Note: the PDK is modified. The flow below ran on IHP SG13G2 with a modified .lib file, in which the cells' delays, pin capacitances and power were randomly rescaled. The results are therefore not those of the original IHP SG13G2. The other PDK files (.lef, .gds, wire RC) are unchanged.

$ cat src/rtl/fetch_controller_pkg.sv
// Shared pipeline definitions for the fetch controller: FSM encodings,
// default address width, stall counter width and the saturating increment.
package fetch_controller_pkg;

  localparam int unsigned BIT_NUMBER_DEFAULT = 32;
  localparam int unsigned STALL_W            = 16;

  typedef enum logic [1:0] {
    ST_BOOT     = 2'd0,
    ST_RUN      = 2'd1,
    ST_MEM_WAIT = 2'd2,
    ST_ILLEGAL  = 2'd3
  } fc_state_e;

  function automatic logic [STALL_W-1:0] sat_inc(input logic [STALL_W-1:0] v);
    return (v == {STALL_W{1'b1}}) ? v : (v + {{(STALL_W-1){1'b0}}, 1'b1});
  endfunction

endpackage

$ cat src/rtl/fetch_controller_if.sv
// Hazard/branch/memory inputs and pipeline control outputs of the fetch controller.
interface fetch_controller_if
  import fetch_controller_pkg::*;
#(
  parameter int unsigned BIT_NUMBER = BIT_NUMBER_DEFAULT
);

  logic                  hazard;
  logic                  branch_taken;
  logic [BIT_NUMBER-1:0] branch_address;
  logic                  mem_busy;
  logic                  freeze_front;
  logic                  freeze_all;
  logic                  flush;
  logic                  bubble;
  logic                  if_branch_taken;
  logic [BIT_NUMBER-1:0] if_branch_address;
  logic [1:0]            state;
  logic [STALL_W-1:0]    stall_count;

  modport master (
    output hazard, branch_taken, branch_address, mem_busy,
    input  freeze_front, freeze_all, flush, bubble,
    input  if_branch_taken, if_branch_address, state, stall_count
  );

  modport slave (
    input  hazard, branch_taken, branch_address, mem_busy,
    output freeze_front, freeze_all, flush, bubble,
    output if_branch_taken, if_branch_address, state, stall_count
  );

endinterface

$ cat src/rtl/fetch_controller_register.sv
// Pipeline register with load enable, cleared by the synchronous active-low reset.
module Register #(
  parameter int unsigned WIDTH = 32
) (
  input  logic             clk,
  input  logic             rst,
  input  logic             en,
  input  logic [WIDTH-1:0] d,
  output logic [WIDTH-1:0] q
);

  // Storage with enable
  always_ff @(posedge clk) begin
    if (!rst) begin
      q <= {WIDTH{1'b0}};
    end else if (en) begin
      q <= d;
    end else begin
      q <= q;
    end
  end

endmodule

$ cat src/rtl/fetch_controller_stall_counter.sv
// Saturating count of front-end freeze cycles; holds at all-ones instead of wrapping.
module stall_counter
  import fetch_controller_pkg::*;
(
  input  logic               clk,
  input  logic               rst,
  input  logic               inc,
  output logic [STALL_W-1:0] count
);

  logic [STALL_W-1:0] count_q;
  logic [STALL_W-1:0] count_d;

  // Next count
  always_comb begin
    count_d = count_q;
    if (inc) begin
      count_d = sat_inc(count_q);
    end else begin
      count_d = count_q;
    end
  end

  // Count register
  always_ff @(posedge clk) begin
    if (!rst) begin
      count_q <= {STALL_W{1'b0}};
    end else begin
      count_q <= count_d;
    end
  end

  assign count = count_q;

endmodule

$ cat src/rtl/fetch_controller.sv
// Fetch/pipeline control FSM: boot hold, memory-wait freeze with a single held
// branch target, branch redirect and hazard bubbles. Outputs are combinational.
module fetch_controller
  import fetch_controller_pkg::*;
#(
  parameter int unsigned BIT_NUMBER = BIT_NUMBER_DEFAULT,
  parameter int unsigned BOOT_DELAY = 4
) (
  input  logic               clk,
  input  logic               rst,
  fetch_controller_if.slave  fc
);

  localparam logic [7:0] BOOT_RELOAD = 8'(BOOT_DELAY - 1);

  fc_state_e             state_q, state_d;
  logic [7:0]            boot_cnt_q, boot_cnt_d;
  logic                  pending_q, pending_d;
  logic                  pend_en_s;
  logic [BIT_NUMBER-1:0] pend_addr_s;

  logic                  freeze_front_s, freeze_all_s, flush_s, bubble_s;
  logic                  if_branch_taken_s;
  logic [BIT_NUMBER-1:0] if_branch_address_s;
  logic                  stall_inc_s;

  // State, boot counter and pending flag
  always_ff @(posedge clk) begin
    if (!rst) begin
      state_q    <= ST_BOOT;
      boot_cnt_q <= BOOT_RELOAD;
      pending_q  <= 1'b0;
    end else begin
      state_q    <= state_d;
      boot_cnt_q <= boot_cnt_d;
      pending_q  <= pending_d;
    end
  end

  // Next-state logic; a branch seen while memory is busy is held only if none is held yet
  always_comb begin
    state_d    = state_q;
    boot_cnt_d = boot_cnt_q;
    pending_d  = pending_q;
    pend_en_s  = 1'b0;
    case (state_q)
      ST_BOOT: begin
        if (boot_cnt_q == 8'd0) begin
          state_d = ST_RUN;
        end else begin
          boot_cnt_d = boot_cnt_q - 8'd1;
        end
      end
      ST_RUN, ST_MEM_WAIT: begin
        if (fc.mem_busy) begin
          state_d = ST_MEM_WAIT;
          if (fc.branch_taken && !pending_q) begin
            pend_en_s = 1'b1;
            pending_d = 1'b1;
          end else begin
            pend_en_s = 1'b0;
          end
        end else begin
          state_d   = ST_RUN;
          pending_d = 1'b0;
        end
      end
      default: begin
        state_d    = ST_BOOT;
        boot_cnt_d = BOOT_RELOAD;
        pending_d  = 1'b0;
      end
    endcase
  end

  Register #(.WIDTH(BIT_NUMBER)) u_pend_addr (
    .clk (clk),
    .rst (rst),
    .en  (pend_en_s),
    .d   (fc.branch_address),
    .q   (pend_addr_s)
  );

  // Control outputs; the held branch wins over live inputs when memory frees up
  always_comb begin
    freeze_front_s      = 1'b0;
    freeze_all_s        = 1'b0;
    flush_s             = 1'b0;
    bubble_s            = 1'b0;
    if_branch_taken_s   = 1'b0;
    if_branch_address_s = fc.branch_address;
    if ((state_q == ST_BOOT) || (state_q == ST_ILLEGAL)) begin
      freeze_front_s = 1'b1;
      flush_s        = 1'b1;
    end else if (fc.mem_busy) begin
      freeze_front_s = 1'b1;
      freeze_all_s   = 1'b1;
    end else if ((state_q == ST_MEM_WAIT) && pending_q) begin
      if_branch_taken_s   = 1'b1;
      if_branch_address_s = pend_addr_s;
      flush_s             = 1'b1;
    end else if (fc.branch_taken) begin
      if_branch_taken_s = 1'b1;
      flush_s           = 1'b1;
    end else if (fc.hazard) begin
      freeze_front_s = 1'b1;
      bubble_s       = 1'b1;
    end else begin
      freeze_front_s = 1'b0;
    end
  end

  assign stall_inc_s = freeze_front_s && ((state_q == ST_RUN) || (state_q == ST_MEM_WAIT));

  stall_counter u_stall_counter (
    .clk   (clk),
    .rst   (rst),
    .inc   (stall_inc_s),
    .count (fc.stall_count)
  );

  assign fc.freeze_front      = freeze_front_s;
  assign fc.freeze_all        = freeze_all_s;
  assign fc.flush             = flush_s;
  assign fc.bubble            = bubble_s;
  assign fc.if_branch_taken   = if_branch_taken_s;
  assign fc.if_branch_address = if_branch_address_s;
  assign fc.state             = state_q;

endmodule
$ cat src/flat_wrapper.sv
// flat-port wrapper written by rule: the top's interface ports become plain ports
module fetch_controller_flat import fetch_controller_pkg::*;
#(
  parameter int unsigned BIT_NUMBER = BIT_NUMBER_DEFAULT,
  parameter int unsigned BOOT_DELAY = 4
)
  (clk, rst, fc_hazard, fc_branch_taken, fc_branch_address, fc_mem_busy, fc_freeze_front, fc_freeze_all, fc_flush, fc_bubble, fc_if_branch_taken, fc_if_branch_address, fc_state, fc_stall_count);
  fetch_controller_if #(.BIT_NUMBER(BIT_NUMBER)) fc_i ();
  input  logic clk;
  input  logic rst;
  input wire logic [$bits(fc_i.hazard)-1:0] fc_hazard;
  input wire logic [$bits(fc_i.branch_taken)-1:0] fc_branch_taken;
  input wire logic [$bits(fc_i.branch_address)-1:0] fc_branch_address;
  input wire logic [$bits(fc_i.mem_busy)-1:0] fc_mem_busy;
  output wire logic [$bits(fc_i.freeze_front)-1:0] fc_freeze_front;
  output wire logic [$bits(fc_i.freeze_all)-1:0] fc_freeze_all;
  output wire logic [$bits(fc_i.flush)-1:0] fc_flush;
  output wire logic [$bits(fc_i.bubble)-1:0] fc_bubble;
  output wire logic [$bits(fc_i.if_branch_taken)-1:0] fc_if_branch_taken;
  output wire logic [$bits(fc_i.if_branch_address)-1:0] fc_if_branch_address;
  output wire logic [$bits(fc_i.state)-1:0] fc_state;
  output wire logic [$bits(fc_i.stall_count)-1:0] fc_stall_count;
  assign fc_i.hazard = fc_hazard;
  assign fc_i.branch_taken = fc_branch_taken;
  assign fc_i.branch_address = fc_branch_address;
  assign fc_i.mem_busy = fc_mem_busy;
  assign fc_freeze_front = fc_i.freeze_front;
  assign fc_freeze_all = fc_i.freeze_all;
  assign fc_flush = fc_i.flush;
  assign fc_bubble = fc_i.bubble;
  assign fc_if_branch_taken = fc_i.if_branch_taken;
  assign fc_if_branch_address = fc_i.if_branch_address;
  assign fc_state = fc_i.state;
  assign fc_stall_count = fc_i.stall_count;
  fetch_controller #(.BIT_NUMBER(BIT_NUMBER), .BOOT_DELAY(BOOT_DELAY)) u_core (.clk(clk), .rst(rst), .fc(fc_i));
endmodule
$ cat config.mk
export PLATFORM = ihp-sg13g2
export DESIGN_NAME = fetch_controller_flat
export DESIGN_NICKNAME = d
export VERILOG_FILES = /design/src/rtl/fetch_controller_pkg.sv /design/src/rtl/fetch_controller_if.sv /design/src/rtl/fetch_controller_register.sv /design/src/rtl/fetch_controller_stall_counter.sv /design/src/rtl/fetch_controller.sv /design/src/flat_wrapper.sv
export SDC_FILE = /design/constraint.sdc
export NUM_CORES = 1
export LEC_CHECK = 0
export BUFFER_PORTS_ARGS = -buffer_cell sg13g2_buf_2
export CAP_MARGIN = 30
export CORE_MARGIN = 20
export CORE_UTILIZATION = 34
export CTS_CLUSTER_DIAMETER = 30
export CTS_CLUSTER_SIZE = 8
export DETAILED_ROUTE_END_ITERATION = 8
export GPL_TIMING_DRIVEN = 0
export LIB_FILES = /design/modified/sg13g2_stdcell_typ_1p20V_25C.lib
export SLEW_MARGIN = 10
export SYNTH_ARGS = -nofsm -noshare
export SYNTH_HDL_FRONTEND = slang
export SYNTH_SLANG_ARGS = --single-unit
$ cat constraint.sdc
create_clock -name clk -period 2.8 [get_ports clk]
set_input_delay 0.28 -clock clk [delete_from_list [all_inputs] [get_ports clk]]
set_output_delay 0.28 -clock clk [all_outputs]
set_load 0.03 [all_outputs]
$ cat ihp-sg13g2_excerpts/config.mk
# Excerpt of ihp-sg13g2/config.mk
# A value set with ?= is a default, which the design's own settings replace.
export DONT_USE_CELLS += \
sg13g2_lgcp_1 \
sg13g2_sighold \
sg13g2_slgcp_1 \
sg13g2_dfrbp_2
export MIN_ROUTING_LAYER    ?= Metal2
export MAX_ROUTING_LAYER    ?= Metal5
$ cat ihp-sg13g2_excerpts/tech.lef
# Excerpt of ihp-sg13g2/lef/sg13g2_tech.lef
LAYER Metal2
  TYPE ROUTING ;
  DIRECTION VERTICAL ;
  PITCH 0.48 ;
  WIDTH 0.20 ;
END Metal2
LAYER Metal3
  TYPE ROUTING ;
  DIRECTION HORIZONTAL ;
  PITCH 0.42 ;
  WIDTH 0.20 ;
END Metal3
LAYER Metal4
  TYPE ROUTING ;
  DIRECTION VERTICAL ;
  PITCH 0.48 ;
  WIDTH 0.20 ;
END Metal4
LAYER Metal5
  TYPE ROUTING ;
  DIRECTION HORIZONTAL ;
  PITCH 0.42 ;
  WIDTH 0.20 ;
END Metal5
# Excerpt of ihp-sg13g2/lef/sg13g2_stdcell.lef
SITE CoreSite
  CLASS CORE ;
  SIZE 0.48 BY 3.78 ;
END CoreSite
$ cat ihp-sg13g2_excerpts/setRC.tcl
# Excerpt of ihp-sg13g2/setRC.tcl
# kohm/um and pF/um, for estimates until the routed wires are extracted.
set_layer_rc -layer Metal2 -resistance 2.53519E-03 -capacitance 1.69121E-04
set_layer_rc -layer Metal3 -resistance 1.54329E-03 -capacitance 1.82832E-04
set_layer_rc -layer Metal4 -resistance 6.31424E-04 -capacitance 1.66454E-04
set_layer_rc -layer Metal5 -resistance 6.84051E-04 -capacitance 8.57431E-05
set_wire_rc -signal -resistance 2.07259E-03 -capacitance 1.73072E-04
set_wire_rc -clock -resistance 2.48603E-03 -capacitance 1.44812E-04
$ cat ihp-sg13g2_excerpts/modified/cells.lib
/* Modified .lib (not the original IHP SG13G2 values) */
/* An excerpt, not the whole library; the values are the modified ones that the flow read. Cells:
   for some kinds of gate, the type with the most instances after synthesis of the first run. It
   also covers part of the worst setup path after synthesis of the first run. Delay tables are given
   for some arcs of that path, cut to the rows and columns near its slews and loads. Of an arc's
   conditions, only those that set its delay on the path are kept. Further tables are examples, with
   their first few index points only. Other cells, attributes and tables are omitted. */
/* /design/modified/sg13g2_stdcell_typ_1p20V_25C.lib (modified) */
library (sg13g2_stdcell_typ_1p20V_25C) {
  delay_model : table_lookup;
  capacitive_load_unit (1,pf);
  leakage_power_unit : "1pW";
  time_unit : "1ns";
  voltage_unit : "1V";
  input_threshold_pct_fall : 50;
  input_threshold_pct_rise : 50;
  nom_voltage : 1.2;
  output_threshold_pct_fall : 50;
  output_threshold_pct_rise : 50;
  slew_lower_threshold_pct_fall : 20;
  slew_lower_threshold_pct_rise : 20;
  slew_upper_threshold_pct_fall : 80;
  slew_upper_threshold_pct_rise : 80;
  power_lut_template (POWER_7x7ds1) {
    variable_1 : input_transition_time;
    variable_2 : total_output_net_capacitance;
  }
  lu_table_template (TIMING_DELAY_7x7ds1) {
    variable_1 : input_net_transition;
    variable_2 : total_output_net_capacitance;
  }
  power_lut_template (passive_POWER_7x1ds1) {
    variable_1 : input_transition_time;
  }
  cell (sg13g2_a21oi_1) {
    area : 9.072;
    cell_leakage_power : 113.332;
    pin (Y) {
      direction : "output";
      function : "!((A1*A2)+B1)";
      timing () {
        related_pin : "A1";
        timing_sense : negative_unate;
        timing_type : combinational;
        cell_rise (TIMING_DELAY_7x7ds1) {
          index_1 ("0.0186, 0.0966, 0.174");
          index_2 ("0.001, 0.0234");
          values ( \
            "0.0389355, 0.148323", \
            "0.0602977, 0.175264", \
            "0.0719914, 0.197915" \
          );
        }
      }
    }
    pin (A1) {
      direction : "input";
      capacitance : 0.00340573;
    }
    pin (A2) {
      direction : "input";
      capacitance : 0.00344592;
    }
    pin (B1) {
      direction : "input";
      capacitance : 0.00325247;
    }
  }
  cell (sg13g2_and2_1) {
    area : 9.072;
    cell_leakage_power : 67.4289;
    pin (X) {
      direction : "output";
      function : "(A*B)";
      timing () {
        related_pin : "A";
        timing_sense : positive_unate;
        timing_type : combinational;
        cell_rise (TIMING_DELAY_7x7ds1) {
          index_1 ("0.0186, 0.0966, 0.174");
          index_2 ("0.001, 0.0234");
          values ( \
            "0.051712, 0.105364", \
            "0.07682, 0.131231", \
            "0.0932966, 0.148352" \
          );
        }
      }
      internal_power () {
        related_pin : "B";
        rise_power (POWER_7x7ds1) {
          index_1 ("0.0186, 0.0966, 0.174");
          index_2 ("0.001, 0.0234");
          values ( \
            "0.0068338, 0.00718577", \
            "0.0066182, 0.00693328", \
            "0.00657892, 0.00684157" \
          );
        }
      }
    }
    pin (A) {
      direction : "input";
      capacitance : 0.00244086;
    }
    pin (B) {
      direction : "input";
      capacitance : 0.00243468;
    }
  }
  cell (sg13g2_buf_1) {
    area : 7.2576;
    cell_leakage_power : 101.492;
    pin (X) {
      direction : "output";
      function : "A";
      timing () {
        related_pin : "A";
        timing_sense : positive_unate;
        timing_type : combinational;
        cell_rise (TIMING_DELAY_7x7ds1) {
          index_1 ("0.0186, 0.0966");
          index_2 ("0.001, 0.0234, 0.039, 0.0648");
          values ( \
            "0.0387667, 0.0899457, 0.123935, 0.180039", \
            "0.06472, 0.116398, 0.150443, 0.206458" \
          );
        }
      }
    }
    pin (A) {
      direction : "input";
      capacitance : 0.00276134;
    }
  }
  cell (sg13g2_dfrbpq_1) {
    area : 48.9888;
    cell_leakage_power : 500.306;
    pin (Q) {
      direction : "output";
      function : "IQ";
      timing () {
        related_pin : "CLK";
        timing_sense : non_unate;
        timing_type : rising_edge;
        cell_rise (TIMING_DELAY_7x7ds1) {
          index_1 ("0.0186, 0.0966, 0.174");
          index_2 ("0.0234, 0.039, 0.0648");
          values ( \
            "0.181676, 0.217195, 0.276128", \
            "0.212956, 0.24857, 0.30721", \
            "0.233905, 0.26951, 0.328141" \
          );
        }
      }
    }
    pin (CLK) {
      direction : "input";
      capacitance : 0.00335131;
      internal_power () {
        rise_power (passive_POWER_7x1ds1) {
          index_1 ("0.0186, 0.0966");
          values ( \
            "0.00618621, 0.00596988" \
          );
        }
      }
    }
    pin (D) {
      direction : "input";
      capacitance : 0.00171774;
    }
    pin (RESET_B) {
      direction : "input";
      capacitance : 0.00615486;
    }
    ff (IQ,IQN) {
      clear : "RESET_B'";
      clocked_on : "CLK";
      next_state : "D";
    }
  }
  cell (sg13g2_inv_1) {
    area : 5.4432;
    cell_leakage_power : 29.6115;
    pin (Y) {
      direction : "output";
      function : "!(A)";
      timing () {
        related_pin : "A";
        timing_sense : negative_unate;
        timing_type : combinational;
        cell_rise (TIMING_DELAY_7x7ds1) {
          index_1 ("0.0186, 0.0966");
          index_2 ("0.001, 0.0234");
          values ( \
            "0.0199478, 0.08235", \
            "0.0386384, 0.123558" \
          );
        }
      }
    }
    pin (A) {
      direction : "input";
      capacitance : 0.00237998;
    }
  }
  cell (sg13g2_mux2_1) {
    area : 18.144;
    cell_leakage_power : 197.071;
    pin (X) {
      direction : "output";
      function : "(!S*A0)+(S*A1)";
      timing () {
        related_pin : "S";
        timing_sense : negative_unate;
        timing_type : combinational;
        when : "(A0 * !A1)";
        cell_fall (TIMING_DELAY_7x7ds1) {
          index_1 ("0.0966, 0.174, 0.3294");
          index_2 ("0.0234, 0.039");
          values ( \
            "0.326056, 0.375717", \
            "0.35504, 0.404905", \
            "0.396975, 0.446704" \
          );
        }
      }
      internal_power () {
        related_pin : "S";
        rise_power (POWER_7x7ds1) {
          index_1 ("0.0186, 0.0966");
          index_2 ("0.001, 0.0234");
          values ( \
            "0.00653527, 0.00680931", \
            "0.00646951, 0.00672965" \
          );
        }
      }
    }
    pin (A0) {
      direction : "input";
      capacitance : 0.00255811;
    }
    pin (A1) {
      direction : "input";
      capacitance : 0.00265384;
    }
    pin (S) {
      direction : "input";
      capacitance : 0.00464629;
    }
  }
  cell (sg13g2_nand2_1) {
    area : 7.2576;
    cell_leakage_power : 43.0602;
    pin (Y) {
      direction : "output";
      function : "!(A*B)";
    }
    pin (A) {
      direction : "input";
      capacitance : 0.00317452;
    }
    pin (B) {
      direction : "input";
      capacitance : 0.00327593;
    }
  }
  cell (sg13g2_nand2b_1) {
    area : 9.072;
    pin (Y) {
      direction : "output";
      function : "!(!A_N*B)";
      timing () {
        related_pin : "A_N";
        timing_sense : positive_unate;
        timing_type : combinational;
        cell_rise (TIMING_DELAY_7x7ds1) {
          index_1 ("0.0966, 0.174");
          index_2 ("0.001, 0.0234");
          values ( \
            "0.0862955, 0.153", \
            "0.10754, 0.174854" \
          );
        }
      }
    }
    pin (A_N) {
      direction : "input";
      capacitance : 0.0024664;
    }
    pin (B) {
      direction : "input";
      capacitance : 0.00332791;
    }
  }
  cell (sg13g2_nor2_1) {
    area : 7.2576;
    cell_leakage_power : 43.1202;
    pin (Y) {
      direction : "output";
      function : "!(A+B)";
      timing () {
        related_pin : "A";
        timing_sense : negative_unate;
        timing_type : combinational;
        cell_rise (TIMING_DELAY_7x7ds1) {
          index_1 ("0.0186, 0.0966");
          index_2 ("0.001, 0.0234, 0.039");
          values ( \
            "0.0427869, 0.176375, 0.26795", \
            "0.0669228, 0.208121, 0.300003" \
          );
        }
      }
    }
    pin (A) {
      direction : "input";
      capacitance : 0.00331434;
    }
    pin (B) {
      direction : "input";
      capacitance : 0.00318178;
    }
  }
  cell (sg13g2_o21ai_1) {
    area : 9.072;
    cell_leakage_power : 58.2544;
    pin (Y) {
      direction : "output";
      function : "!((A1+A2)*B1)";
      timing () {
        related_pin : "A1";
        timing_sense : negative_unate;
        timing_type : combinational;
        cell_rise (TIMING_DELAY_7x7ds1) {
          index_1 ("0.0186, 0.0966, 0.174");
          index_2 ("0.001, 0.0234, 0.039");
          values ( \
            "0.0568153, 0.190083, 0.281336", \
            "0.0810461, 0.217627, 0.309121", \
            "0.0968014, 0.2412, 0.333029" \
          );
        }
      }
    }
    pin (A1) {
      direction : "input";
      capacitance : 0.00360756;
    }
    pin (A2) {
      direction : "input";
      capacitance : 0.00357444;
    }
    pin (B1) {
      direction : "input";
      capacitance : 0.0034343;
    }
  }
  cell (sg13g2_or2_1) {
    area : 9.072;
    cell_leakage_power : 81.5754;
    pin (X) {
      direction : "output";
      function : "(A+B)";
      timing () {
        related_pin : "A";
        timing_sense : positive_unate;
        timing_type : combinational;
        cell_rise (TIMING_DELAY_7x7ds1) {
          index_1 ("0.0186, 0.0966");
          index_2 ("0.001, 0.0234");
          values ( \
            "0.0580577, 0.126011", \
            "0.0963363, 0.164829" \
          );
        }
      }
    }
    pin (A) {
      direction : "input";
      capacitance : 0.00298719;
    }
    pin (B) {
      direction : "input";
      capacitance : 0.00277952;
    }
  }
  cell (sg13g2_tiehi) {
    area : 7.2576;
    cell_leakage_power : 47.6142;
    pin (L_HI) {
      direction : "output";
      function : "1";
    }
  }
  cell (sg13g2_xnor2_1) {
    area : 14.5152;
    cell_leakage_power : 175.29;
    pin (Y) {
      direction : "output";
      function : "!(A^B)";
      timing () {
        related_pin : "A";
        timing_sense : non_unate;
        timing_type : combinational;
        cell_rise (TIMING_DELAY_7x7ds1) {
          index_1 ("0.0186, 0.0966, 0.174");
          index_2 ("0.001, 0.0234");
          values ( \
            "0.0522203, 0.178958", \
            "0.0786603, 0.20984", \
            "0.0950853, 0.236512" \
          );
        }
      }
    }
    pin (A) {
      direction : "input";
      capacitance : 0.0069148;
    }
    pin (B) {
      direction : "input";
      capacitance : 0.00625862;
    }
  }
}
(results with the modified .lib)
# After elaboration in Yosys (flattened, before gate mapping)
# Cells that the tools add are included.
[word_totals]
reg_bits = 59
elab_cells = 57
in_bits = 37
[op_classes]
addsub = 2
n_eq_ne = 7
bitwise_logic = 3
n_reduce_logical = 12
muxes = 28
[op_table]
columns = ["cell", "n"]
rows = [
  ["two-way mux 32 bit", 3],
  ["two-way mux 1 bit", 19],
  ["adder 16 x 1 -> 16 bit (second input constant)", 1],
  ["== test 16 bit (second input constant)", 1],
  ["one-hot mux 8 bit (2 select lines)", 1],
  ["logical NOT 8 bit", 1],
  ["two-way mux 8 bit", 1],
  ["subtractor 8 x 1 -> 8 bit (second input constant)", 1],
  ["AND reduction 2 bit", 3],
  ["== test 2 bit (second input constant)", 2],
  ["two-way mux 2 bit", 2],
  ["one-hot mux 2 bit (2 select lines)", 1],
  ["logical AND 1 bit", 3],
  ["!= test 3 x 2 -> 1 bit (second input constant)", 1],
  ["NOT 1 bit", 3],
  ["== test 2 x 1 -> 1 bit (second input constant)", 1],
  ["logical NOT 2 bit", 1],
  ["logical OR 1 bit", 2],
  ["!= test 2 x 1 -> 1 bit (second input constant)", 1],
  ["!= test 2 bit (second input constant)", 1],
  ["one-hot mux 1 bit (2 select lines)", 1],
  ["OR reduction 2 bit", 1],
  ["logical NOT 1 bit", 1],
]

# Logic depth before layout (Yosys ltp)
# Gate-level depths: netlist of the first run.
[depth]
depth_word = 7
mapped_depth = 7
ltp_nobuf = 5

# Modules after synthesis
# From an unflattened synthesis of the first run, not the netlist that was laid out.
[unflattened]
cells_unflattened = 327
area_unflattened_um2 = 6172.4
[modules_own_cells]
columns = ["mod", "seq_area_each_um2", "cells_each", "n_inst", "area_per_inst_um2"]
rows = [
  ["Register", 1567.6, 104, 1, 2652.7],
  ["fetch_controller", 538.9, 134, 1, 2019.3],
  ["stall_counter", 783.8, 89, 1, 1500.5],
]

# Least setup slack after synthesis of the first run
# No wires, ideal clock.
[synth_path]
path_type = "register -> output"
startpoint = "register u_core.state_q[0] (netlist: u_core.fc.state[0])"
endpoint = "output port fc_if_branch_address[10]"
arrival_ps = 1078
t_required_ps = 2520
path_slack_ps = 1442
path_stages_with_launch = 6
path_cell_list = "dfrbpq_1 -> nand2b_1 -> or2_1 -> buf_1 -> buf_1 -> mux2_1"
[synth_between]
elab_chain_cells = 5
[synth_lines]
columns = ["element", "line", "source"]
rows = [
  ["start: declaration", "fetch_controller.sv:16", "fc_state_e state_q, state_d;"],
  ["start signal: assignment", "fetch_controller.sv:34", "state_q <= state_d;"],
  ["== test 2 bit", "fetch_controller.sv:98", "end else if ((state_q == ST_MEM_WAIT) && pending_q) begin"],
  ["logical AND 1 bit", "fetch_controller.sv:98", ""],
  ["two-way mux 32 bit", "fetch_controller.sv:98", ""],
  ["two-way mux 32 bit", "fetch_controller.sv:95", "end else if (fc.mem_busy) begin"],
  ["two-way mux 32 bit *", "fetch_controller.sv:92", "if ((state_q == ST_BOOT) || (state_q == ST_ILLEGAL)) begin"],
  ["end: declaration", "flat_wrapper.sv:20", "output wire logic [$bits(fc_i.if_branch_address)-1:0] fc_if_branch_address;"],
]
# Every way passes the cells marked *; elsewhere a longest branch is shown, timed or not.

# Worst setup path after layout of the first run
[layout_path]
startpoint = "register u_core.state_q[0] (netlist: u_core.fc.state[0])"
endpoint = "output port fc_if_branch_address[2]"
# The elaborated chain is that of the path after synthesis.

# Use of the excerpt's cells after synthesis of the first run
[synth_cell_usage]
columns = ["lib_cell", "n", "area_um2"]
rows = [
  ["mux2_1", 69, 1251.9],
  ["dfrbpq_1", 59, 2890.3],
  ["and2_1", 39, 353.8],
  ["nor2_1", 25, 181.4],
  ["a21oi_1", 23, 208.7],
  ["buf_1", 12, 87.1],
  ["nand2_1", 9, 65.3],
  ["inv_1", 8, 43.5],
  ["xnor2_1", 7, 101.6],
  ["nand2b_1", 7, 63.5],
  ["o21ai_1", 7, 63.5],
  ["or2_1", 4, 36.3],
  ["tiehi", 1, 7.3],
  ["other types (16)", 51, 578.7],
  ["all cells", 321, 5933.0],
]

# Slew, load and delay along the worst setup path after synthesis of the first run
# No wires, ideal clock.
[synth_path_start]
path_type = "register -> output"
launch_clk_at_ns = 0.0000
[synth_arcs]
columns = ["lib_cell", "arc", "edges", "input_transition_ns", "fanout", "output_load_pF", "arc_delay_ns"]
rows = [
  ["dfrbpq_1", "CLK to Q", "rise to rise", 0.0000, 5, 0.0496, 0.2338],
  ["nand2b_1", "A_N to Y", "rise to rise", 0.1705, 4, 0.0131, 0.1428],
  ["or2_1", "A to X", "rise to rise", 0.0864, 1, 0.0028, 0.0968],
  ["buf_1", "A to X", "rise to rise", 0.0255, 5, 0.0178, 0.0794],
  ["buf_1", "A to X", "rise to rise", 0.0635, 10, 0.0469, 0.1563],
  ["mux2_1", "S to X", "rise to fall", 0.1548, 1, 0.0300, 0.3689],
]
[synth_path_end]
arrival_ns = 1.0782
t_required_ns = 2.5200
path_slack_ns = 1.4418

(results with the modified .lib)
==> metrics, run 1 <==
H-Tree Depth=4; complex-gate fraction of the synthesized area=about 6.3%; gr usage total=5.694%; clock latency on the worst-skew pair=0.27 ns; crit path launch=u_core.fc.state[0]$_SDFFE_PN0P_; initial core utilization=approximately a third; Power Density=between 150 and 200 nW/um^2; Metal2 Wirelength=about 6600 um; Pre-Repair DR Iteration Count=4; mux cell area share after synthesis=21.10%; Req. time, crit path=roughly 2.5 ns; Post-CTS Setup Repair Bufs=0; setup TNS=0 ns; Post-CTS Hold Fix Bufs=0; first-pass GRT wire length=around 19000 um; IO Pins=approximately 90; CTS Root Cell=buf_4; Via density=about 5.2; Setup crit end kind=primary output; Netlist cell types=29; Initial DRC Count=82; min-delay worst type=in2reg; die width=about 170 um; largest family of logic cells by synthesized area=multiplexers; final period demand of the worst path=about 1.7 ns; Reg2Reg Depth=8; MaxCap Viol Count=0; Post-DP HPWL=roughly 9800 um; drt drc=0; # nets final=between 500 and 600; clock transition at the registers of the reported paths=approximately 0.020 ns; Placeable Area=16900 sq um; Critical R2R Capture=u_core.u_stall_counter.count[10]$_SDFFE_PN0P_; Area growth, synth to finish=30.21%; PortBufs=just over 90; worst-margin pin slew=0.3805 ns; Worst IR Drop VDD=around 0.0036 V; share of cells above drive strength 1=24.06%; ANT cells=0; leakage dissipation=around 510 nW; Mean Syn Cell Area=approximately 18 sq um; Placement Rows=34; tap cells=0; clk sinks=59; most frequent cells in the layout=99 x buf_2, 69 x mux2_1, 59 x dfrbpq_1, 59 x tiehi, 39 x and2_1; status=finished with violations; WL per Instance=roughly 24 um; Hold Startpoint=fc_branch_taken; Max Buffers Root-to-Sink=2; Slew HR=between 80 and 90%; Reg2Reg Setup Slack=approximately 1.3 ns; Simple-Gate Fraction of Synth Area=roughly a fifth; antenna viol nets, final=0; xor/xnor share of the synthesized area=under 10%; FF+latch count, synth=about 60; R2R Path Start=u_core.fc.state[0]$_SDFFE_PN0P_; RD Place Congestion=0.5323; final setup fails=0; die area=about 30000 sq um; cts bufs inserted=17; Cells after Synth=about 320; max-slew violation count=0; die height=around 170 um; Final Skew=between 0.004 and 0.005 ns; critical path class=reg2out; Critical path destination=fc_if_branch_address[2]; fmax=~0.57 GHz; Max FO, Critical Path=8; crit share post-route=between 60% and 70%; routed vias=around 2600; WP data arrival=around 1.5 ns; RSZ-0062 raised after global routing=no; Metal3 routed WL=5486 um; CTS tree=built; worst slack, placed=between 1 and 1.5 ns; warnings from Yosys=1; max-fanout violation count=1; commonest non-fill, non-tap cell in the layout=buf_2; PostCTS Resize Cnt=0; vias in the first global route=2863; Metal4 WL=109 um; initial antenna violation count=0; failing checks=max-fanout violations; Final Hold Viols=0; Worst Setup Start Kind=flip-flop; DRT Wirelength=12230 um; largest net degree at the start of global routing=17; post-route setup slack=between 1 and 1.5 ns; Seq/Total Area, Yosys=between 40% and 50%; synthesized cell area=5933 sq um; grt ovf=0
-- worst min-delay path by stage --
stage                                        end  slack [ns]  cells after the start
3_5_place_dp   u_core.boot_cnt_q[7]$_SDFFE_PN0P_        0.25                      2
6_report           u_core.pending_q$_SDFFE_PN0P_        0.19                      3
5_1_grt            u_core.pending_q$_SDFFE_PN0P_        0.17                      3
4_1_cts            u_core.pending_q$_SDFFE_PN0P_        0.18                      3
2_1_floorplan  u_core.boot_cnt_q[7]$_SDFFE_PN0P_        0.23                      2
3_3_place_gp   u_core.boot_cnt_q[7]$_SDFFE_PN0P_        0.25                      2
-- report_power, final --
part           internal, mW  total [mW]  switching, mW
clock                 0.435       0.717          0.282
sequential            0.649       0.657        0.00747
combinational        0.0585       0.156         0.0973
total                  1.14        1.53          0.386
-- cell type report --
class | instances | area (sq um)
Inverter | 8 | 43.55
Sequential cell | 59 | 2890
Clock buffer | 22 | 437.3
Timing Repair Buffer | 106 | 934.4
Fill cell | 1037 | 9177
Multi-Input combinational cell | 237 | 2854
Tie cell | 59 | 428.2
Buffer | 16 | 137.9
-- synth_stat cells --
cell type	number	area, sq um
nand3b_1	3	38.10
inv_1	8	43.55
buf_1	12	87.09
and3_1	1	12.70
nand3_1	7	63.50
or2_1	4	36.29
a21oi_2	1	14.52
nor2_1	25	181.4
or3_1	1	12.70
nor4_2	2	43.55
dfrbpq_1	59	2890
nand2b_1	7	63.50
buf_8	1	23.59
mux2_1	69	1252
a21oi_1	23	208.7
buf_2	3	27.22
tiehi	1	7.258
nand4_1	5	54.43
and2_1	39	353.8
a22oi_1	2	21.70
xnor2_1	7	101.6
nand2_1	9	65.32
nor4_1	7	76.20
a21o_1	4	50.80
a221oi_1	1	14.52
nor2b_1	6	54.43
nor3_1	5	45.36
o21ai_1	7	63.50
nor2b_2	2	25.40
-- critical path: stages (launching register included) --
cell      delay [ns]
dfrbpq_1        0.19
nand2b_1        0.13
or2_1           0.11
buf_1           0.10
buf_1           0.10
buf_1           0.17
mux2_1          0.30
buf_2           0.10
-- through the flow --
stage / area, sq um / std cells / util, % / hold WS, ns / power [mW]
after CTS: 7726 / 507 / 45.71 / 0.1831 / 1.550
final: 7726 / 507 / 45.71 / 0.1909 / 1.529
after detailed placement: 7288 / 485 / 43.12 / 0.2549 / 0.8177
after floorplan: 6354 / 379 / - / 0.2337 / 0.7548
after global routing: 7726 / 507 / 45.71 / 0.1674 / 1.597
after global placement: 7180 / 470 / 42.48 / 0.2452 / 0.8106
-- logic make-up (layout without fill, tap and decap cells) --
group,count (synthesis),count (layout)
xor+xnor,7,7
simple gates,123,123
compound gates,38,38
buf+inv,24,152
mux,69,69
other cells,1,59
flops,59,59
-- registers in the layout (all words and copies together) (netlist names) --
name,cells
u_core.fc.state,2
u_core.u_pend_addr.q,32
u_core.u_stall_counter.count,16
u_core.boot_cnt_q,8
u_core.pending_q,1
-- layer usage --
layer	part of all wire [%]	GRT usage, %
Metal4	0.89	0
Metal2	54	14.24
Metal3	45	9.109
Metal5	0	0
(Power assumes the default switching activity.)
==> run 2: changes to the inputs <==
Settings changed: ABC_AREA set to 1.
Clock period 2.8 ns to 1.5 ns, I/O delays scaled along.
(results with the modified .lib)
==> run 2 against run 1 <==
The run still ends with max-fanout violations unresolved. Area after synthesis is 4.1% lower. Sequential share of layout area is 1.0 points lower. Routed wire length is 11% higher. Clock skew hardly changed. Critical path depth is 6 higher. Combinational power grew to 5.4 times the previous value. Cell area is 3.1% higher. Largest cell class unchanged. Largest power group is now registers.
==> metrics, run 2 <==
status=finished with violations; failing checks=max-fanout violations; Top FF cell, synth=dfrbpq_1; Cells after Synth=around 400; Final Hold Viols=0; commonest non-fill, non-tap cell in the layout=buf_2; Commonest cells post-synth=92 x a21oi_1, 59 x dfrbpq_1, 53 x inv_1; warnings from Yosys=1; max-slew violation count=0; Synth area leaders=dfrbpq_1 51%, a21oi_1 15%, o21ai_1 5.9%; most frequent cells in the layout=106 x buf_2, 88 x a21oi_1, 62 x inv_1; min-delay worst type=in2reg; Power Density=456.4 nW/um^2; # nets final=647; Top reg by flops=u_core.u_pend_addr.q; DRT Wirelength=between 10000 and 15000 um; CTS Root Cell=buf_4; Post-CTS Hold Fix Bufs=0; Reg2Reg Depth=13; Multi-input gate area=between 2000 and 2500 sq um; Initial DRC Count=100; final period demand of the worst path=around 1.5 ns; Pre-Repair DR Iteration Count=4; clk sinks=slightly below 60; Max FO, Critical Path=5; vias in the first global route=3361; gr usage total=between 6 and 7%; CTS tree=built; max-fanout violation count=1; final setup fails=0; die height=169.3 um; Worst IR Drop VDD=0.007906 V; RD Place Congestion=~0.54; Max Buffers Root-to-Sink=2; critical path class=reg2reg; Placement Rows=33; WP data arrival=between 1.5 and 2 ns; fmax=around 0.67 GHz; Post-DP HPWL=between 10000 and 15000 um; worst-margin pin slew=0.2414 ns; Worst path slowest cell=dfrbpq_2; Final Skew=about 0.0042 ns; Area growth, synth to finish=40.00%; tap cells=0; die area=28680 sq um; clock latency on the worst-skew pair=about 0.27 ns; register area=between 2000 and 3000 sq um; hold path depth=3; synthesized cell area=between 5000 and 6000 sq um; drt drc=0; crit share post-route=99.46%; PortBufs=90; routed vias=~3200; RSZ-0062 raised after global routing=yes; post-synth top area share=approximately half; MaxCap Viol Count=0; cells along the critical path=and3_2 > nand4_1 > buf_2 > nor3_2 > nand4_1 > buf_2 > nor3_2 > nand3_1 > a21oi_2 > buf_8 > buf_1 > nand2_2 > a21oi_2; Seq/Total Area, Yosys=about half; ANT cells=0; Placeable Area=16110 sq um; Slew HR=about nine tenths; largest net degree at the start of global routing=17; largest area contributor in the netlist=dfrbpq_1; die width=169.3 um; Worst Setup Start Kind=flip-flop; grt ovf=0; clock transition at the registers of the reported paths=about 0.030 ns; final std cells w/o fill=about 620; initial core utilization=a little over a third; first-pass GRT wire length=between 20000 and 25000 um; antenna viol nets, final=0; FF+latch count, synth=59; Setup crit end kind=flip-flop; Finished Core Util=around half; cts bufs inserted=17; Via density=between 5 and 6; Netlist cell types=24; Req. time, crit path=1.67 ns; Worst path max stage delay=0.17 ns; top-count cell post-synth=a21oi_1; leakage dissipation=between 400 and 500 nW; H-Tree Depth=4; Inst Count DP=567; Largest register FFs=32; WL per Instance=between 20 and 25 um; Mean Syn Cell Area=approximately 14 sq um; initial antenna violation count=0; IO Pins=92; number of fill cells=approximately 1000; share of cells above drive strength 1=~25%
-- run 2: changes by cell type after synthesis, moves of 3 or more --
cell      delta
nor4_1       -7
and2_1      -37
a21oi_1     +69
inv_1       +45
xor2_1       +6
nand2_1     +18
mux2_1      -69
a21o_1       -3
nor2b_1      -3
nor2_1      +21
buf_1        +8
nand3_1     +18
o21ai_1     +30
nand2b_1     -6
-- run 2: per-layer routing --
layer / track usage [%] / vias to the layer above / routed length, um
Metal1: - / 1732 / -
Metal2: 16.18 / 1386 / 7533
Metal3: 10.33 / 35 / 5964
Metal4: 0.04815 / 0 / 108
Metal5: 0 / - / 0
-- run 2: layout make-up --
type	instances	area share [%]
Buffer	23	2.483
Clock buffer	22	5.491
Clock inverter	10	0.6835
Inverter	53	3.645
Multi-Input combinational cell	259	29.89
Sequential cell	59	36.39
Tie cell	59	5.377
Timing Repair Buffer	138	16.04
-- run 2: logic make-up (layout without fill, tap and decap cells) --
logic type	after synthesis	after routing	synth area share, %
flip-flops	59	59	50.81
AND/OR/NAND/NOR	116	116	16.65
other	1	59	0.1276
AO/OA/AOI/OAI	132	132	21.31
buffers and inverters	76	246	8.293
XOR/XNOR	11	11	2.807
-- run 2: worst max-delay path, delay by kind of cell (launching register included) --
kind            cells  cell delay [ns]
flops               1             0.17
buf+inv             4             0.32
simple gates        7             0.74
compound gates      2             0.16
-- run 2: repair_timing --
action	CTS	global route
pin swaps	6	11
setup buffers	13	13
setup endpoints to repair	42	47
hold endpoints to repair	0	0
resized for setup	6	36
-- run 2: path summary, 6_finish.rpt --
| path | start | end | slack (ns) |
|---|---|---|---|
| hold / removal | fc_branch_address[8] | u_core.u_pend_addr.q[8]$_SDFFE_PN0P_ | 0.05 |
| hold reg to reg | u_core.boot_cnt_q[7]$_SDFFE_PN0P_ | u_core.boot_cnt_q[7]$_SDFFE_PN0P_ | 0.23 |
| setup / recovery | u_core.u_stall_counter.count[0]$_SDFFE_PN0P_ | u_core.u_stall_counter.count[10]$_SDFFE_PN0P_ | 0.008 |
| setup reg to reg | u_core.u_stall_counter.count[0]$_SDFFE_PN0P_ | u_core.u_stall_counter.count[10]$_SDFFE_PN0P_ | 0.008 |
-- run 2: per-stage QoR --
step	cell area [sq um]	total power, mW	TNS, ns	worst slack, ns	hold WS (ns)
after global placement	6940	2.093	-7.011	-0.5052	0.2256
after CTS	7713	3.574	0	0.002796	0.03709
after global routing	7963	3.846	-1.653	-0.1226	0.03183
after detailed placement	7114	2.142	-8.526	-0.6624	0.2283
final	7963	3.635	0	0.008154	0.04652
after floorplan	6124	1.878	-2.391	-0.1908	0.2186
-- run 2: power breakdown --
| part | switching [mW] | internal, mW | total, mW |
|---|---|---|---|
| Clock | 0.573 | 0.826 | 1.40 |
| Combinational | 0.550 | 0.285 | 0.835 |
| Sequential | 0.0603 | 1.34 | 1.40 |
| Total | 1.18 | 2.45 | 3.63 |
==> run 3: changes to the inputs <==
==> constraint.sdc (replaced) <==
create_clock -name clk -period 1.5 [get_ports clk]
set_input_delay 0.075 -clock clk [delete_from_list [all_inputs] [get_ports clk]]
set_output_delay 0.075 -clock clk [all_outputs]
set_load 0.03 [all_outputs]
(results with the modified .lib)
==> run 3 against run 2 <==
The flow still finishes with violations (max-fanout violations). Flip-flop and latch count stayed put. Sequential share of layout area fell by 2.3 points. Sequential power hardly changed. Clock skew barely moved. First-iteration DRC count grew 28%. Critical path depth unchanged. Critical endpoint unchanged. Highest routed layer unchanged.
==> metrics, run 3 (synthesis results as in run 2) <==
post-route setup slack=0.01135 ns; Power Total=3.685 mW; worst-margin pin slew=~0.23 ns; Post-DP HPWL=10610 um; Hold Slack=~0.035 ns; Top reg by flops=u_core.u_pend_addr.q; clock transition at the registers of the reported paths=around 0.030 ns; min-delay worst type=in2reg; final period demand of the worst path=around 1.5 ns; Hold Path End=u_core.u_pend_addr.q[20]$_SDFFE_PN0P_; grt Metal4 use=less than 1%; Hold Startpoint=fc_branch_address[20]; Placeable Area=16110 sq um; worst slack, placed=-0.6624 ns; WL per Instance=21.60 um; Area growth, synth to finish=49.19%; CTS Root Cell=buf_4; Worst Setup Start Kind=flip-flop; post-route design area=8486 sq um; Max FO, Critical Path=5; most frequent cells in the layout=101 x buf_2, 88 x a21oi_1, 62 x inv_1; WP data arrival=~1.7 ns; Slew HR=between 90% and 100%; DRT Wirelength=roughly 14000 um; max-fanout violation count=1; critical path class=reg2reg; RD Place Congestion=0.5382; largest net degree at the start of global routing=17; final setup fails=0; Reg2Reg Depth=13; GR Util Metal3=between 10% and 20%; Final Skew=between 0.004 and 0.005 ns; clk sinks=between 50 and 60; Placement Rows=33; tap cells=0; commonest non-fill, non-tap cell in the layout=buf_2; Finished Core Util=a little over half; hold path depth=3; Pre-Repair DR Iteration Count=4; Largest register FFs=32; initial core utilization=35.32%; first-pass GRT wire length=about 22000 um; antenna viol nets, final=0; Reg2Reg Setup Slack=around 0.011 ns; final std cells w/o fill=655; CTS tree=built; IO Pins=92; cells along the critical path=and3_2 > nand4_1 > buf_2 > nor3_2 > nand4_1 > buf_2 > nor3_2 > nand3_1 > a21oi_2 > buf_8 > buf_1 > nand2_2 > a21oi_2; Worst IR Drop VDD=about 0.0078 V; routed vias=between 3000 and 4000; MaxCap Viol Count=0; PortBufs=90; die height=169.3 um; Max Buffers Root-to-Sink=2; crit share post-route=slightly below 100%; Area after DPL=between 7000 and 8000 sq um; drt drc=0; Power Density=roughly 430 nW/um^2; die area=~29000 sq um; ANT cells=0; crit path buf inv count=4; Final Hold Viols=0; Worst path slowest cell=dfrbpq_2; vias in the first global route=between 3000 and 4000; RSZ-0062 raised after global routing=yes; Initial DRC Count=~130; Largest delay share family, worst path=simple AND/OR/NAND/NOR gates; max-slew violation count=0; leakage dissipation=around 440 nW; Critical R2R Capture=u_core.u_stall_counter.count[10]$_SDFFE_PN0P_; gr usage total=between 6 and 7%; Setup crit end kind=flip-flop; Req. time, crit path=between 1.5 and 2 ns; fmax=around 0.67 GHz; H-Tree Depth=4; grt ovf=0; status=finished with violations; share of cells above drive strength 1=a little under a quarter; setup TNS=0 ns; Metal2 usage=between 10% and 20%; Worst path max stage delay=0.17 ns; die width=169.3 um; layer with the highest usage=Metal2; failing checks=max-fanout violations; initial antenna violation count=0; cts bufs inserted=17; Via density=between 5 and 6; R2R Path Start=u_core.u_stall_counter.count[0]$_SDFFE_PN0P_; Inst Count DP=567; clock latency on the worst-skew pair=approximately 0.27 ns; # nets final=slightly below 700
[run 3: timing repair]
action                                  in CTS  in global routing
resized for setup                            4                 30
endpoints found under the hold margin       32                  0
hold buffers                                34                  0
endpoints found under the setup margin      17                 47
cloned                                       0                  0
setup buffers                               13                 11
pin swaps                                    6                  9
[run 3: metal layers]
layer	share of wire, %	up-vias	routed length [um]
Metal1	-	1799	-
Metal2	55	1480	7776
Metal3	43	70	6082
Metal4	2.0	0	287
Metal5	0	-	0
[run 3: worst max-delay path by stage]
| stage | from | end | slack (ns) | cells after the start |
|---|---|---|---|---|
| 4_1_cts | u_core.u_stall_counter.count[0]$_SDFFE_PN0P_ | u_core.u_stall_counter.count[4]$_SDFFE_PN0P_ | 0.003 | 13 |
| 3_3_place_gp | u_core.u_stall_counter.count[1]$_SDFFE_PN0P_ | u_core.u_stall_counter.count[0]$_SDFFE_PN0P_ | -0.51 | 9 |
| 3_5_place_dp | u_core.u_stall_counter.count[0]$_SDFFE_PN0P_ | u_core.u_stall_counter.count[4]$_SDFFE_PN0P_ | -0.66 | 10 |
| 5_1_grt | u_core.u_stall_counter.count[0]$_SDFFE_PN0P_ | u_core.u_stall_counter.count[10]$_SDFFE_PN0P_ | -0.12 | 13 |
| 6_report | u_core.u_stall_counter.count[0]$_SDFFE_PN0P_ | u_core.u_stall_counter.count[10]$_SDFFE_PN0P_ | 0.01 | 13 |
| 2_1_floorplan | u_core.u_stall_counter.count[1]$_SDFFE_PN0P_ | u_core.u_stall_counter.count[0]$_SDFFE_PN0P_ | -0.19 | 10 |
[run 3: area by class of cell]
type / instances / area [sq um]
inverter: 53 / 290.3
buffer: 23 / 192.3
tie: 59 / 428.2
clock inverter: 10 / 54.43
sequential: 59 / 2896
clock buffer: 22 / 437.3
timing repair buffer: 170 / 1807
multi-input combinational: 259 / 2380
fill: 946 / 7620
[run 3: tightest hold or removal path, cell delays in order]
cell and delay (ns):
buf_2 0.05, o21ai_1 0.07, a21oi_1 0.05
[run 3: power by group]
part | switching, mW | internal [mW]
combinational | 0.560 | 0.331
sequential | 0.0604 | 1.34
clock | 0.569 | 0.825
total | 1.19 | 2.50
